$ cat config.mk
export PLATFORM = asap7
export DESIGN_NAME = uart_rx
export DESIGN_NICKNAME = d
export VERILOG_FILES = /design/src/rtl/uart_pkg.sv /design/src/rtl/uart_rx_fifo.sv /design/src/rtl/uart_rx.sv
export SDC_FILE = /design/constraint.sdc
export NUM_CORES = 1
export LEC_CHECK = 0
export ABC_CLOCK_PERIOD_IN_PS = 250
export BUFFER_PORTS_ARGS = -buffer_cell BUFx2_ASAP7_75t_R
export CAP_MARGIN = 10
export CORE_MARGIN = 1.5
export CORE_UTILIZATION = 60
export CORNER = BC
export DETAILED_ROUTE_END_ITERATION = 16
export GPL_TIMING_DRIVEN = 0
export PLACE_DENSITY = 0.8
export SYNTH_ARGS = -nofsm -noshare
export SYNTH_HDL_FRONTEND = slang
export SYNTH_SLANG_ARGS = --single-unit
$ cat constraint.sdc
# times in ps, capacitances in fF
create_clock -name clk_core -period 250 [get_ports clk_core]
set_clock_uncertainty 5 [all_clocks]
set_input_delay 12.5 -clock clk_core [delete_from_list [all_inputs] [get_ports clk_core]]
set_output_delay 12.5 -clock clk_core [all_outputs]
set_load 2 [all_outputs]
$ cat src/rtl/uart_pkg.sv
// Shared UART definitions: deframer state encoding, frame geometry
// and bit-period counter sizing used by the RX path and, later, the TX path.
package uart_pkg;

  localparam int DATA_BITS = 8;

  typedef enum logic [2:0] {
    ST_IDLE,
    ST_START,
    ST_DATA,
    ST_STOP,
    ST_BREAK
  } rx_state_t;

  // Counter holds values 0 .. bit_cycles-1
  function automatic int cnt_width(input int bit_cycles);
    return (bit_cycles < 2) ? 1 : $clog2(bit_cycles);
  endfunction

endpackage

$ cat src/rtl/uart_rx_fifo.sv
// Receive byte FIFO with first-word fall-through head and drop reporting.
// Pointers carry one extra wrap bit to tell full from empty.
module uart_rx_fifo
  import uart_pkg::*;
#(
  parameter int DEPTH = 4,
  parameter int WIDTH = DATA_BITS
) (
  input  logic             clk,
  input  logic             rst_n,
  input  logic             i_push,
  input  logic [WIDTH-1:0] i_wdata,
  input  logic             i_pop,
  output logic [WIDTH-1:0] o_rdata,
  output logic             o_full,
  output logic             o_empty,
  output logic             o_drop
);

  localparam int AW = $clog2(DEPTH);

  logic [AW:0]      r_wptr;
  logic [AW:0]      r_rptr;
  logic [WIDTH-1:0] r_mem [DEPTH];

  logic w_do_pop;
  logic w_do_push;

  assign o_empty = (r_wptr == r_rptr);
  assign o_full  = (r_wptr[AW] != r_rptr[AW]) &&
                   (r_wptr[AW-1:0] == r_rptr[AW-1:0]);

  assign w_do_pop  = i_pop & ~o_empty;
  // A pop on the same edge frees the slot the push lands in
  assign w_do_push = i_push & (~o_full | w_do_pop);
  assign o_drop    = i_push & ~w_do_push;

  assign o_rdata = r_mem[r_rptr[AW-1:0]];

  always_ff @(posedge clk or negedge rst_n) begin
    if (!rst_n) begin
      r_wptr <= '0;
      r_rptr <= '0;
    end else begin
      if (w_do_push) r_wptr <= r_wptr + 1'b1;
      if (w_do_pop)  r_rptr <= r_rptr + 1'b1;
    end
  end

  always_ff @(posedge clk) begin
    if (w_do_push) r_mem[r_wptr[AW-1:0]] <= i_wdata;
  end

endmodule

$ cat src/rtl/uart_rx.sv
// 8N1 serial receiver: two-flop synchronizer, bit-period deframer,
// byte FIFO with valid/ready pop and sticky overrun/framing flags.
module uart_rx
  import uart_pkg::*;
#(
  parameter int BIT_CYCLES = 347,
  parameter int FIFO_DEPTH = 4
) (
  input  logic                 clk_core,
  input  logic                 reset_n,
  input  logic                 rx,
  output logic [DATA_BITS-1:0] rd_data,
  output logic                 rd_valid,
  input  logic                 rd_ready,
  output logic                 overrun,
  output logic                 frame_err,
  input  logic                 err_clear,
  output logic                 busy
);

  localparam int CW = cnt_width(BIT_CYCLES);
  localparam logic [CW-1:0] HALF_M1 = CW'(BIT_CYCLES / 2 - 1);
  localparam logic [CW-1:0] FULL_M1 = CW'(BIT_CYCLES - 1);

  logic                 r_sync1;
  logic                 r_sync2;
  rx_state_t            r_state;
  logic [CW-1:0]        r_cnt;
  logic [2:0]           r_bit_idx;
  logic [DATA_BITS-1:0] r_shift;
  logic                 r_busy;
  logic                 r_overrun;
  logic                 r_frame_err;

  logic w_expire;
  logic w_stop_hit;
  logic w_push;
  logic w_ferr_set;
  logic w_empty;
  logic w_full;
  logic w_drop;

  assign w_expire   = (r_cnt == '0);
  assign w_stop_hit = (r_state == ST_STOP) && w_expire;
  assign w_push     = w_stop_hit & r_sync2;
  assign w_ferr_set = w_stop_hit & ~r_sync2;

  always_ff @(posedge clk_core or negedge reset_n) begin
    if (!reset_n) begin
      r_sync1 <= 1'b1;
      r_sync2 <= 1'b1;
    end else begin
      r_sync1 <= rx;
      r_sync2 <= r_sync1;
    end
  end

  always_ff @(posedge clk_core or negedge reset_n) begin
    if (!reset_n) begin
      r_state   <= ST_IDLE;
      r_cnt     <= '0;
      r_bit_idx <= '0;
      r_shift   <= '0;
      r_busy    <= 1'b0;
    end else begin
      unique case (r_state)
        ST_IDLE: begin
          if (!r_sync2) begin
            r_cnt   <= HALF_M1;
            r_state <= ST_START;
            r_busy  <= 1'b1;
          end
        end
        ST_START: begin
          if (!w_expire) begin
            r_cnt <= r_cnt - 1'b1;
          end else if (r_sync2) begin
            r_state <= ST_IDLE;
            r_busy  <= 1'b0;
          end else begin
            r_cnt     <= FULL_M1;
            r_bit_idx <= '0;
            r_state   <= ST_DATA;
          end
        end
        ST_DATA: begin
          if (!w_expire) begin
            r_cnt <= r_cnt - 1'b1;
          end else begin
            r_shift <= {r_sync2, r_shift[DATA_BITS-1:1]};
            r_cnt   <= FULL_M1;
            if (r_bit_idx == 3'(DATA_BITS - 1)) r_state <= ST_STOP;
            else r_bit_idx <= r_bit_idx + 1'b1;
          end
        end
        ST_STOP: begin
          if (!w_expire) begin
            r_cnt <= r_cnt - 1'b1;
          end else begin
            r_state <= r_sync2 ? ST_IDLE : ST_BREAK;
            r_busy  <= ~r_sync2;
          end
        end
        ST_BREAK: begin
          // Held-low line must return high before a new start is seen
          if (r_sync2) begin
            r_state <= ST_IDLE;
            r_busy  <= 1'b0;
          end
        end
        default: begin
          r_state <= ST_IDLE;
          r_busy  <= 1'b0;
        end
      endcase
    end
  end

  always_ff @(posedge clk_core or negedge reset_n) begin
    if (!reset_n) begin
      r_overrun   <= 1'b0;
      r_frame_err <= 1'b0;
    end else begin
      if (w_drop)         r_overrun <= 1'b1;
      else if (err_clear) r_overrun <= 1'b0;
      if (w_ferr_set)     r_frame_err <= 1'b1;
      else if (err_clear) r_frame_err <= 1'b0;
    end
  end

  uart_rx_fifo #(
    .DEPTH (FIFO_DEPTH),
    .WIDTH (DATA_BITS)
  ) u_fifo (
    .clk     (clk_core),
    .rst_n   (reset_n),
    .i_push  (w_push),
    .i_wdata (r_shift),
    .i_pop   (rd_ready),
    .o_rdata (rd_data),
    .o_full  (w_full),
    .o_empty (w_empty),
    .o_drop  (w_drop)
  );

  assign rd_valid  = ~w_empty;
  assign overrun   = r_overrun;
  assign frame_err = r_frame_err;
  assign busy      = r_busy;

endmodule

==> impl_metrics.csv, run 1 <==
group,metric,value,unit
global_routing,grt_use_m2,16.1,%
clocking,clockRootBuffer,"BUFx2",
clocking,clkSlewWorstSetupHoldPaths,26,ps
clocking,holdBufCountCts,16,
clocking,cts_tree,"built",
timing,maxSlewViolCount,0,
timing,hold_viol,0,
timing,min_period,235,ps
power_and_ir_drop,vdd.ir_drop.worst,5.36,mV
floorplan,dieHeight,12.0,microns
synth,synth_cell_types,32,
synth,synth.yosys.seq_area_share,45.3,%
timing,fin_crit_sh,94.0,%
setup_path,path_class,"register to primary output",
detailed_routing,post_drt_wl_per_cell,1.78,microns
job,drv_cap,0,
detailed_routing,antenna_left,0,
setup_path,cp_max_fo,10,
setup_path,cp-end-kind,"primary output",
synth,syn_avg_cell_area,0.142,sq um
detailed_routing,via_per_inst,6.76,
detailed_routing,drt-total-wl,878,microns
timing,setup_violations,0,
clocking,cts_buffer_depth,2,
power_and_ir_drop,fin_total_pwr,0.986,mW
global_routing,gr-total-overflow,0,
clocking,clk_latency,47,ps
setup_path,r2r_slack,29,ps
power_and_ir_drop,leakage,34.9,nW
clocking,cts.sinks,66,
power_and_ir_drop,swShare,33.5,%
floorplan,row_count,33,
floorplan,fp.dieW,12.0,microns
floorplan,initial_core_util,61.1,%
global_routing,top_usage_layer,"M3",
clocking,postCtsSetupBuffers,0,
clocking,cts.repair.resized,0,
finish,synthToLayoutAreaGrowth,15.2,%
global_routing,grt_pass1_wl,1.47,mm
clocking,numCtsBuffers,9,
synth,synthCells,346,
timing,timing.final.ws_setup,14.9,ps
finish,drive_gt1_share,34.9,%
power_and_ir_drop,internal_power,0.656,mW
timing,rsz0062_at_grt,"no",
timing,tns,0,ps
detailed_routing,num_vias,3331,
synth,yosys_warnings,1,
placement,dp_hpwl,611,microns
power_and_ir_drop,clock_power_share,30.4,%
clocking,h-tree-depth,3,
outcome,status,"completed",
synth,ys_ff_latch,66,
finish,diodes,0,
finish,final_nets,427,
placement,gp_congestion,0.544,
power_and_ir_drop,seq_power_share,36.0,%
global_routing,gr-usage-m4,1.73,%
setup_path,critPathArrivalTime,218,ps
detailed_routing,drc,0,
timing,relSlewSlack,65.6,%
timing,max_freq,4250,MHz
global_routing,grt_max_degree,33,
global_routing,grt_pass1_vias,3134,
detailed_routing,first_pass_iters,4,
synth,syn_area,49.1,sq um
detailed_routing,drtIter0Drc,139,
placement,place_ws,30.5,ps
global_routing,grtUsagem3,16.6,%
timing,hold_ws,3.66,ps
floorplan,ios,17,
setup_path,worstPathRequired,233,ps
power_and_ir_drop,p_per_area,17400,mW/mm^2
placement,io_buffers,16,
power_and_ir_drop,p_comb_share,33.7,%
global_routing,grt_use_total,7.63,%
min_path,min_path_type,"input pin to register",
setup_path,worst_setup_path_start_kind,"register",
floorplan,core_area,80.4,sq um
timing,worst_pin_slew,110,ps
floorplan,dieArea,145,sq um
power_and_ir_drop,switchingPower,0.330,mW
## per-stage QoR
| step | std cells | util (%) | area [sq um] |
|---|---|---|---|
| 6_report | 493 | 70.3 | 56.5 |
| 4_1_cts | 493 | 70.3 | 56.5 |
| 3_3_place_gp | 461 | 66.7 | 53.6 |
| 2_1_floorplan | 379 | - | 50.5 |
| 3_5_place_dp | 461 | 66.7 | 53.6 |
| 5_1_grt | 493 | 70.3 | 56.5 |
## placed cells by master, fill, tap and decap left out, types with 15 or more instances in the layout
cell type    netlist  layout
AOI21x1           39      39
OAI21x1           15      15
DFFASRHQNx1       34      34
AND2x2            31      31
DFFHQNx1          32      32
TIEHIx1            1      34
NAND2x1           21      21
INVx1             32      32
AND3x1            19      19
AO21x1            19      19
BUFx2             17      58
## critical path: stages, from the launching register on
cell and delay, ps:
DFFASRHQNx1 49, BUFx3 23, INVx1 26, OA211x2 39, AO21x1 17, BUFx2 16
## final cells by class
cell class                      count  area (sq um)
Buffer                             25          2.11
Fill cell                         422          23.9
Clock inverter                      5         0.408
Tap cell                           66          1.92
Clock buffer                       11          1.33
Tie cell                           34          1.49
Multi-Input combinational cell    222          23.3
Timing Repair Buffer               32          2.33
Sequential cell                    66          22.2
Inverter                           32          1.40
## routing by layer
layer  up-vias  wire length, microns
M5           0                    17
M6           0                     0
M3         171                   467
M2        1847                   319
M7           -                     0
M1        1294                     -
M4          19                    74
## power groups by stage
stage,Sequential [mW],Combinational (mW),Clock (mW)
final,0.354,0.332,0.300
after global routing,0.355,0.348,0.316
after CTS,0.354,0.333,0.301
after detailed placement,0.367,0.325,0
after global placement,0.367,0.323,0
after floorplan,0.366,0.258,0
## final timing paths
kind,startpoint,cells past startpoint,end
min,rd_ready,4,u_fifo.r_rptr[0]
max in group asynchronous,reset_n,6,u_fifo.r_wptr[2]
max reg2reg,u_fifo.r_rptr[0],7,u_fifo.r_mem[2][3]
min in group asynchronous,reset_n,6,r_sync1
min reg2reg,r_sync1,1,r_sync2
max,u_fifo.r_rptr[0],5,rd_data[3]
## Yosys cell counts
| master | number | area, sq um |
|---|---|---|
| BUFx3 | 5 | 0.437 |
| AO22x1 | 1 | 0.131 |
| OR3x1 | 5 | 0.437 |
| AND3x1 | 19 | 1.66 |
| OR2x2 | 10 | 0.875 |
| AND2x6 | 1 | 0.175 |
| OAI21x1 | 15 | 1.75 |
| XNOR2x2 | 7 | 1.12 |
| DFFASRHQNx1 | 34 | 12.9 |
| XOR2x2 | 4 | 0.642 |
| AOI21x1 | 39 | 4.55 |
| AND5x1 | 1 | 0.117 |
| NOR2x1 | 4 | 0.350 |
| NAND2x1 | 21 | 1.84 |
| AO32x1 | 6 | 0.700 |
| AO21x1 | 19 | 1.66 |
| AOI22x1 | 1 | 0.146 |
| BUFx6f | 3 | 0.437 |
| DFFHQNx1 | 32 | 9.33 |
| OA21x2 | 9 | 0.919 |
| TIEHIx1 | 1 | 0.0437 |
| INVx1 | 32 | 1.40 |
| AND2x4 | 1 | 0.146 |
| OR5x1 | 3 | 0.350 |
| AO221x1 | 2 | 0.292 |
| OA211x2 | 11 | 1.28 |
| OR4x1 | 3 | 0.306 |
| AND2x2 | 31 | 2.71 |
| AND5x2 | 1 | 0.292 |
| AND4x1 | 7 | 0.714 |
| BUFx2 | 17 | 1.24 |
| AND4x2 | 1 | 0.117 |
## registers in the layout (all words and copies together), names as in the netlist
name,cells
u_fifo.r_rptr,3
r_sync1,1
r_cnt,9
u_fifo.r_wptr,3
overrun,1
r_sync2,1
frame_err,1
busy,1
r_bit_idx,3
r_shift,8
u_fifo.r_mem,32
r_state,3
## kinds of logic (layout without fill, tap and decap cells)
family                    after synthesis  in the layout  share of synthesized area [%]
and+or+nand+nor                       108            108                           20.6
buffers and inverters                  57            105                           7.16
DFF                                    66             66                           45.3
xor gates and xnor gates               11             11                           3.60
AOI/OAI and AO/OA                     103            103                           23.3
other                                   1             34                         0.0892
(Power assumes the default switching activity.)
==> inputs of run 2 (changes only) <==
--- a/config.mk
+++ b/config.mk
@@ -9,11 +9,12 @@
 export BUFFER_PORTS_ARGS = -buffer_cell BUFx2_ASAP7_75t_R
 export CAP_MARGIN = 10
 export CORE_MARGIN = 1.5
-export CORE_UTILIZATION = 60
+export CORE_UTILIZATION = 61
 export CORNER = BC
 export DETAILED_ROUTE_END_ITERATION = 16
+export GPL_ROUTABILITY_DRIVEN = 0
 export GPL_TIMING_DRIVEN = 0
-export PLACE_DENSITY = 0.8
+export PLACE_DENSITY = 0.81
 export SYNTH_ARGS = -nofsm -noshare
 export SYNTH_HDL_FRONTEND = slang
 export SYNTH_SLANG_ARGS = --single-unit
==> run 2 against run 1 <==
Fmax increased by 0.60%. Flip-flop and latch count did not move. First-iteration DRC count fell by 47%. Largest power group is now clock. Worst hold slack got worse by 0.33 ps. Sequential share of layout area is 0.57 points lower. Sequential power is essentially flat. Register-to-register slack barely moved.
==> impl_metrics.csv, run 2 (same netlist as run 1, synthesis figures left out) <==
group,metric,value,unit
timing,rsz0062_at_grt,"no",
finish,regArea,22.2,sq um
global_routing,grt_use_total,7.87,%
setup_path,worst_setup_path_start_kind,"register",
timing,hold_viol,0,
detailed_routing,via_per_inst,6.88,
finish,final_common_cell,"BUFx2",
global_routing,grtUsagem3,16.9,%
setup_path,worstSetupPathDepth,5,
power_and_ir_drop,seq_power_share,31.9,%
detailed_routing,drtIter0Drc,74,
floorplan,core_area,77.0,sq um
finish,mostFrequentLayoutCells,"BUFx2, AOI21x1, DFFASRHQNx1, TIEHIx1",
power_and_ir_drop,vdd.ir_drop.worst,5.91,mV
timing,tns,0,ps
placement,dp_hpwl,607,microns
global_routing,grt_use_m2,17.3,%
finish,final_nets,427,
power_and_ir_drop,swShare,29.6,%
power_and_ir_drop,p_comb_share,29.8,%
timing,min_period,234,ps
clocking,cts.sinks,66,
setup_path,path_class,"register to primary output",
placement,io_buffers,16,
detailed_routing,first_pass_iters,4,
clocking,clk_latency,47,ps
placement,place_ws,30.5,ps
setup_path,path_delay_family,"buffers and inverters",
finish,stdcell_count,491,
placement,dp_cells,459,
clocking,clkSlewWorstSetupHoldPaths,26,ps
global_routing,gr-total-overflow,0,
timing,relSlewSlack,65.5,%
finish,drive_gt1_share,34.9,%
floorplan,dieArea,143,sq um
finish,design_area,57.3,sq um
detailed_routing,post_drt_wl_per_cell,1.77,microns
clocking,clockRootBuffer,"BUFx2",
finish,nFillCells,399,
timing,setup_violations,0,
detailed_routing,drc,0,
floorplan,initial_core_util,63.7,%
clocking,numCtsBuffers,9,
timing,timing.final.ws_setup,16.3,ps
outcome,status,"completed",
min_path,min_path_type,"input pin to register",
setup_path,cp-end-kind,"primary output",
detailed_routing,num_vias,3377,
global_routing,top_usage_layer,"M2",
finish,synthToLayoutAreaGrowth,16.8,%
finish,diodes,0,
detailed_routing,drt-total-wl,869,microns
min_path,hold_depth,4,
power_and_ir_drop,switchingPower,0.328,mW
setup_path,cp_max_fo,10,
setup_path,path_cells,"BUFx3, INVx1, OA211x2, AO21x1, BUFx2",
clocking,cts.repair.resized,0,
finish,largest_reg_flops,32,
global_routing,grt_max_degree,33,
power_and_ir_drop,clock_power_share,38.2,%
power_and_ir_drop,leakage,35.9,nW
job,drv_cap,0,
global_routing,grt_pass1_wl,1.44,mm
setup_path,critical_path_buf_inv_count,3,
floorplan,fp.dieW,12.0,microns
clocking,h-tree-depth,3,
placement,dpl_cell_area,53.5,sq um
clocking,cts_tree,"built",
setup_path,r2r_cells,6,
global_routing,gr-usage-m4,1.89,%
floorplan,ios,17,
finish,multi_input_area,23.3,sq um
timing,worst_pin_slew,110,ps
detailed_routing,antenna_left,0,
setup_path,max_stage_delay,50,ps
power_and_ir_drop,p_per_area,19400,mW/mm^2
power_and_ir_drop,internal_power,0.782,mW
setup_path,worstPathRequired,233,ps
floorplan,dieHeight,12.0,microns
global_routing,grt_pass1_vias,3090,
floorplan,row_count,32,
timing,maxSlewViolCount,0,
finish,final_util,74.5,%
timing,fin_crit_sh,93.5,%
setup_path,critPathArrivalTime,216,ps
timing,max_freq,4280,MHz
setup_path,cpMaxStageDelayCell,"DFFASRHQNx1",
clocking,cts_buffer_depth,2,
[run 2: changes by cell type in the layout (fill, tap and decap cells not counted)]
cell	before	now
BUFx12	1	0
INVx2	1	0
INVx3	2	3
INVx5	2	0
BUFx24	1	4
[run 2: final cells by class]
| cell class | count | share of cell area, % |
|---|---|---|
| tie | 34 | 2.59 |
| clock buffer | 13 | 4.20 |
| sequential | 66 | 38.8 |
| multi-input combinational | 222 | 40.6 |
| timing repair buffer | 32 | 4.07 |
| tap | 64 | 3.26 |
| clock inverter | 3 | 0.381 |
| inverter | 32 | 2.44 |
| buffer | 25 | 3.69 |
[run 2: worst reg2reg max path: stages (launching register included)]
cell	delay, ps
DFFASRHQNx1	57
AND5x2	41
NAND2x1	21
OR5x1	34
BUFx2	24
AND2x2	22
AOI21x1	8
[run 2: layer usage]
layer | wire length, microns | vias up | part of all wire [%]
M4 | 78 | 20 | 9.0
M6 | 0 | 0 | 0
M3 | 461 | 195 | 53
M7 | 0 | - | 0
M2 | 314 | 1868 | 36
M1 | - | 1294 | -
M5 | 16 | 0 | 1.8
[run 2: stage by stage]
| step | total power, mW | hold WS (ps) |
|---|---|---|
| after floorplan | 0.624 | -18.3 |
| after global placement | 0.690 | 8.64 |
| after detailed placement | 0.692 | 8.73 |
| after CTS | 1.11 | 3.07 |
| after global routing | 1.14 | 3.12 |
| final | 1.11 | 3.34 |
[run 2: path summary, 6_finish.rpt]
check	end	startpoint	slack, ps
min reg2reg	r_sync2	r_sync1	27
max reg2reg	u_fifo.r_mem[0][6]	r_cnt[0]	28
max	rd_data[3]	u_fifo.r_rptr[0]	16
min	u_fifo.r_rptr[0]	rd_ready	3
min in group asynchronous	r_sync1	reset_n	9
max in group asynchronous	r_shift[6]	reset_n	178
[run 2: timing repair]
| item | 4_1_cts | 5_1_grt |
|---|---|---|
| hold endpoints to repair | 39 | 0 |
| setup buffers | 0 | 0 |
| hold buffers | 16 | 0 |
[run 2: power groups by stage]
| stage | Sequential [mW] | Clock [mW] | Combinational (mW) |
|---|---|---|---|
| after global routing | 0.355 | 0.438 | 0.348 |
| after floorplan | 0.366 | 0 | 0.258 |
| after global placement | 0.367 | 0 | 0.323 |
| after CTS | 0.354 | 0.426 | 0.333 |
| final | 0.355 | 0.424 | 0.331 |
| after detailed placement | 0.367 | 0 | 0.325 |
==> inputs of run 3 (changes only) <==
--- a/config.mk
+++ b/config.mk
@@ -9,12 +9,12 @@
 export BUFFER_PORTS_ARGS = -buffer_cell BUFx2_ASAP7_75t_R
 export CAP_MARGIN = 10
 export CORE_MARGIN = 1.5
-export CORE_UTILIZATION = 61
+export CORE_UTILIZATION = 40
 export CORNER = BC
 export DETAILED_ROUTE_END_ITERATION = 16
 export GPL_ROUTABILITY_DRIVEN = 0
 export GPL_TIMING_DRIVEN = 0
-export PLACE_DENSITY = 0.81
+export SLEW_MARGIN = 40
 export SYNTH_ARGS = -nofsm -noshare
 export SYNTH_HDL_FRONTEND = slang
 export SYNTH_SLANG_ARGS = --single-unit
==> run 3 against run 2 <==
Routed wire length down 1.4%. Setup slack improved by 4.1 ps. Sequential power hardly changed. Total power decreased by 5.7%. Final area is essentially flat. Critical path depth unchanged. Sequential share of layout area hardly changed. Die area increased by 38%. Combinational power is 1% lower. Global-route usage decreased by 2.3 points. Fmax grew 1.8%. Worst hold slack better by 1.1 ps. Largest cell class unchanged.
==> impl_metrics.csv, run 3 (same netlist as run 1, synthesis figures left out) <==
group,metric,value,unit
outcome,status,"completed",
finish,diodes,0,
min_path,min_path_type,"input pin to register",
setup_path,path_cells,"BUFx3, INVx1, OA211x2, AO21x1, BUFx2",
timing,rsz0062_at_grt,"no",
timing,min_period,230,ps
setup_path,critPathArrivalTime,212,ps
finish,mostFrequentLayoutCells,"BUFx2, AOI21x1, DFFASRHQNx1, TIEHIx1",
timing,worst_pin_slew,107,ps
detailed_routing,num_vias,3201,
global_routing,grt_max_degree,33,
timing,max_freq,4360,MHz
floorplan,core_area,119,sq um
clocking,cts_buffer_depth,2,
finish,drive_gt1_share,34.9,%
floorplan,initial_core_util,41.2,%
finish,synthToLayoutAreaGrowth,16.9,%
timing,hold_ws,4.43,ps
global_routing,gr-total-overflow,0,
power_and_ir_drop,leakage,35.4,nW
power_and_ir_drop,p_per_area,18200,mW/mm^2
global_routing,grt_use_total,5.58,%
clocking,clockRootBuffer,"BUFx4",
clocking,holdBufCountCts,15,
detailed_routing,antenna_left,0,
floorplan,fp.dieW,14.1,microns
clocking,postCtsSetupBuffers,0,
setup_path,cpMaxStageDelayCell,"DFFASRHQNx1",
setup_path,cp_max_fo,10,
finish,design_area,57.4,sq um
floorplan,dieArea,198,sq um
finish,final_nets,427,
timing,hold_viol,0,
finish,largest_reg_flops,32,
placement,dp_hpwl,611,microns
detailed_routing,drt-total-wl,857,microns
setup_path,cp-end-kind,"primary output",
placement,dpl_cell_area,54.0,sq um
clocking,clk_latency,47,ps
setup_path,worstPathRequired,233,ps
power_and_ir_drop,vdd.ir_drop.worst,6.96,mV
setup_path,worst_setup_path_start_kind,"register",
placement,place_ws,29.6,ps
clocking,cts.repair.resized,0,
timing,setup_violations,0,
floorplan,ios,17,
timing,timing.final.ws_setup,20.4,ps
global_routing,grt_pass1_wl,1.39,mm
clocking,numCtsBuffers,9,
clocking,clkSlewWorstSetupHoldPaths,16,ps
floorplan,row_count,40,
job,drv_cap,0,
clocking,cts_tree,"built",
setup_path,r2r_cells,6,
floorplan,dieHeight,14.1,microns
global_routing,grt_pass1_vias,2898,
placement,io_buffers,16,
timing,relSlewSlack,66.4,%
detailed_routing,first_pass_iters,3,
min_path,hold_depth,4,
detailed_routing,via_per_inst,6.31,
detailed_routing,post_drt_wl_per_cell,1.69,microns
timing,fin_crit_sh,91.8,%
timing,maxSlewViolCount,0,
setup_path,path_class,"register to primary output",
detailed_routing,drc,0,
detailed_routing,drtIter0Drc,171,
finish,final_common_cell,"BUFx2",
clocking,h-tree-depth,3,
setup_path,max_stage_delay,47,ps
timing,tns,0,ps
clocking,cts.sinks,66,
[run 3: cell types whose count changed in the layout (fill, tap and decap cells not counted)]
cell    before  now
BUFx4        0    9
INVx3        3    2
BUFx4f       0    1
BUFx2       58   49
BUFx24       4    1
BUFx12       0    1
BUFx8        0    2
[run 3: routing by layer]
| layer | track usage, % | part of all wire, % | wire, microns |
|---|---|---|---|
| M7 | 0 | 0 | 0 |
| M6 | 0 | 0 | 0 |
| M5 | 2.26 | 2.8 | 24 |
| M4 | 1.60 | 6.5 | 56 |
| M3 | 10.8 | 49 | 420 |
| M2 | 12.7 | 42 | 356 |
[run 3: final timing paths]
check,from,to,slack (ps)
max,u_fifo.r_rptr[0],rd_data[2],20
min,rd_ready,u_fifo.r_rptr[0],4
max reg2reg,r_cnt[3],u_fifo.r_mem[0][1],31
min reg2reg,r_sync1,r_sync2,25
max in group asynchronous,reset_n,r_shift[3],179
min in group asynchronous,reset_n,r_sync1,10
[run 3: area by class of cell]
class                           count  area (sq um)
Tie cell                           34          1.49
Sequential cell                    66          22.2
Clock buffer                       14          2.06
Inverter                           32          1.40
Timing Repair Buffer               32          2.33
Tap cell                           80          2.33
Multi-Input combinational cell    222          23.3
Buffer                             25          2.11
Clock inverter                      2         0.146
Fill cell                         654          61.6
[run 3: worst max-delay path, delay by kind of cell (launching register included)]
family	cells	cell delay, ps
AOI/OAI and AO/OA	2	54
buffers and inverters	3	63
DFF	1	47
[run 3: report_power, final]
part / leakage [nW] / internal, mW / switching (mW)
logic: 25.7 / 0.169 / 0.158
registers: 7.86 / 0.347 / 0.00854
clock network: 1.86 / 0.215 / 0.149
total: 35.4 / 0.731 / 0.315
[run 3: metrics by stage]
step           cells  total power, mW  util (%)
2_1_floorplan    379            0.624         -
3_3_place_gp     475            0.691      45.4
3_5_place_dp     475            0.693      45.4
4_1_cts          506             1.06      48.2
5_1_grt          507             1.08      48.2
6_report         507             1.05      48.2
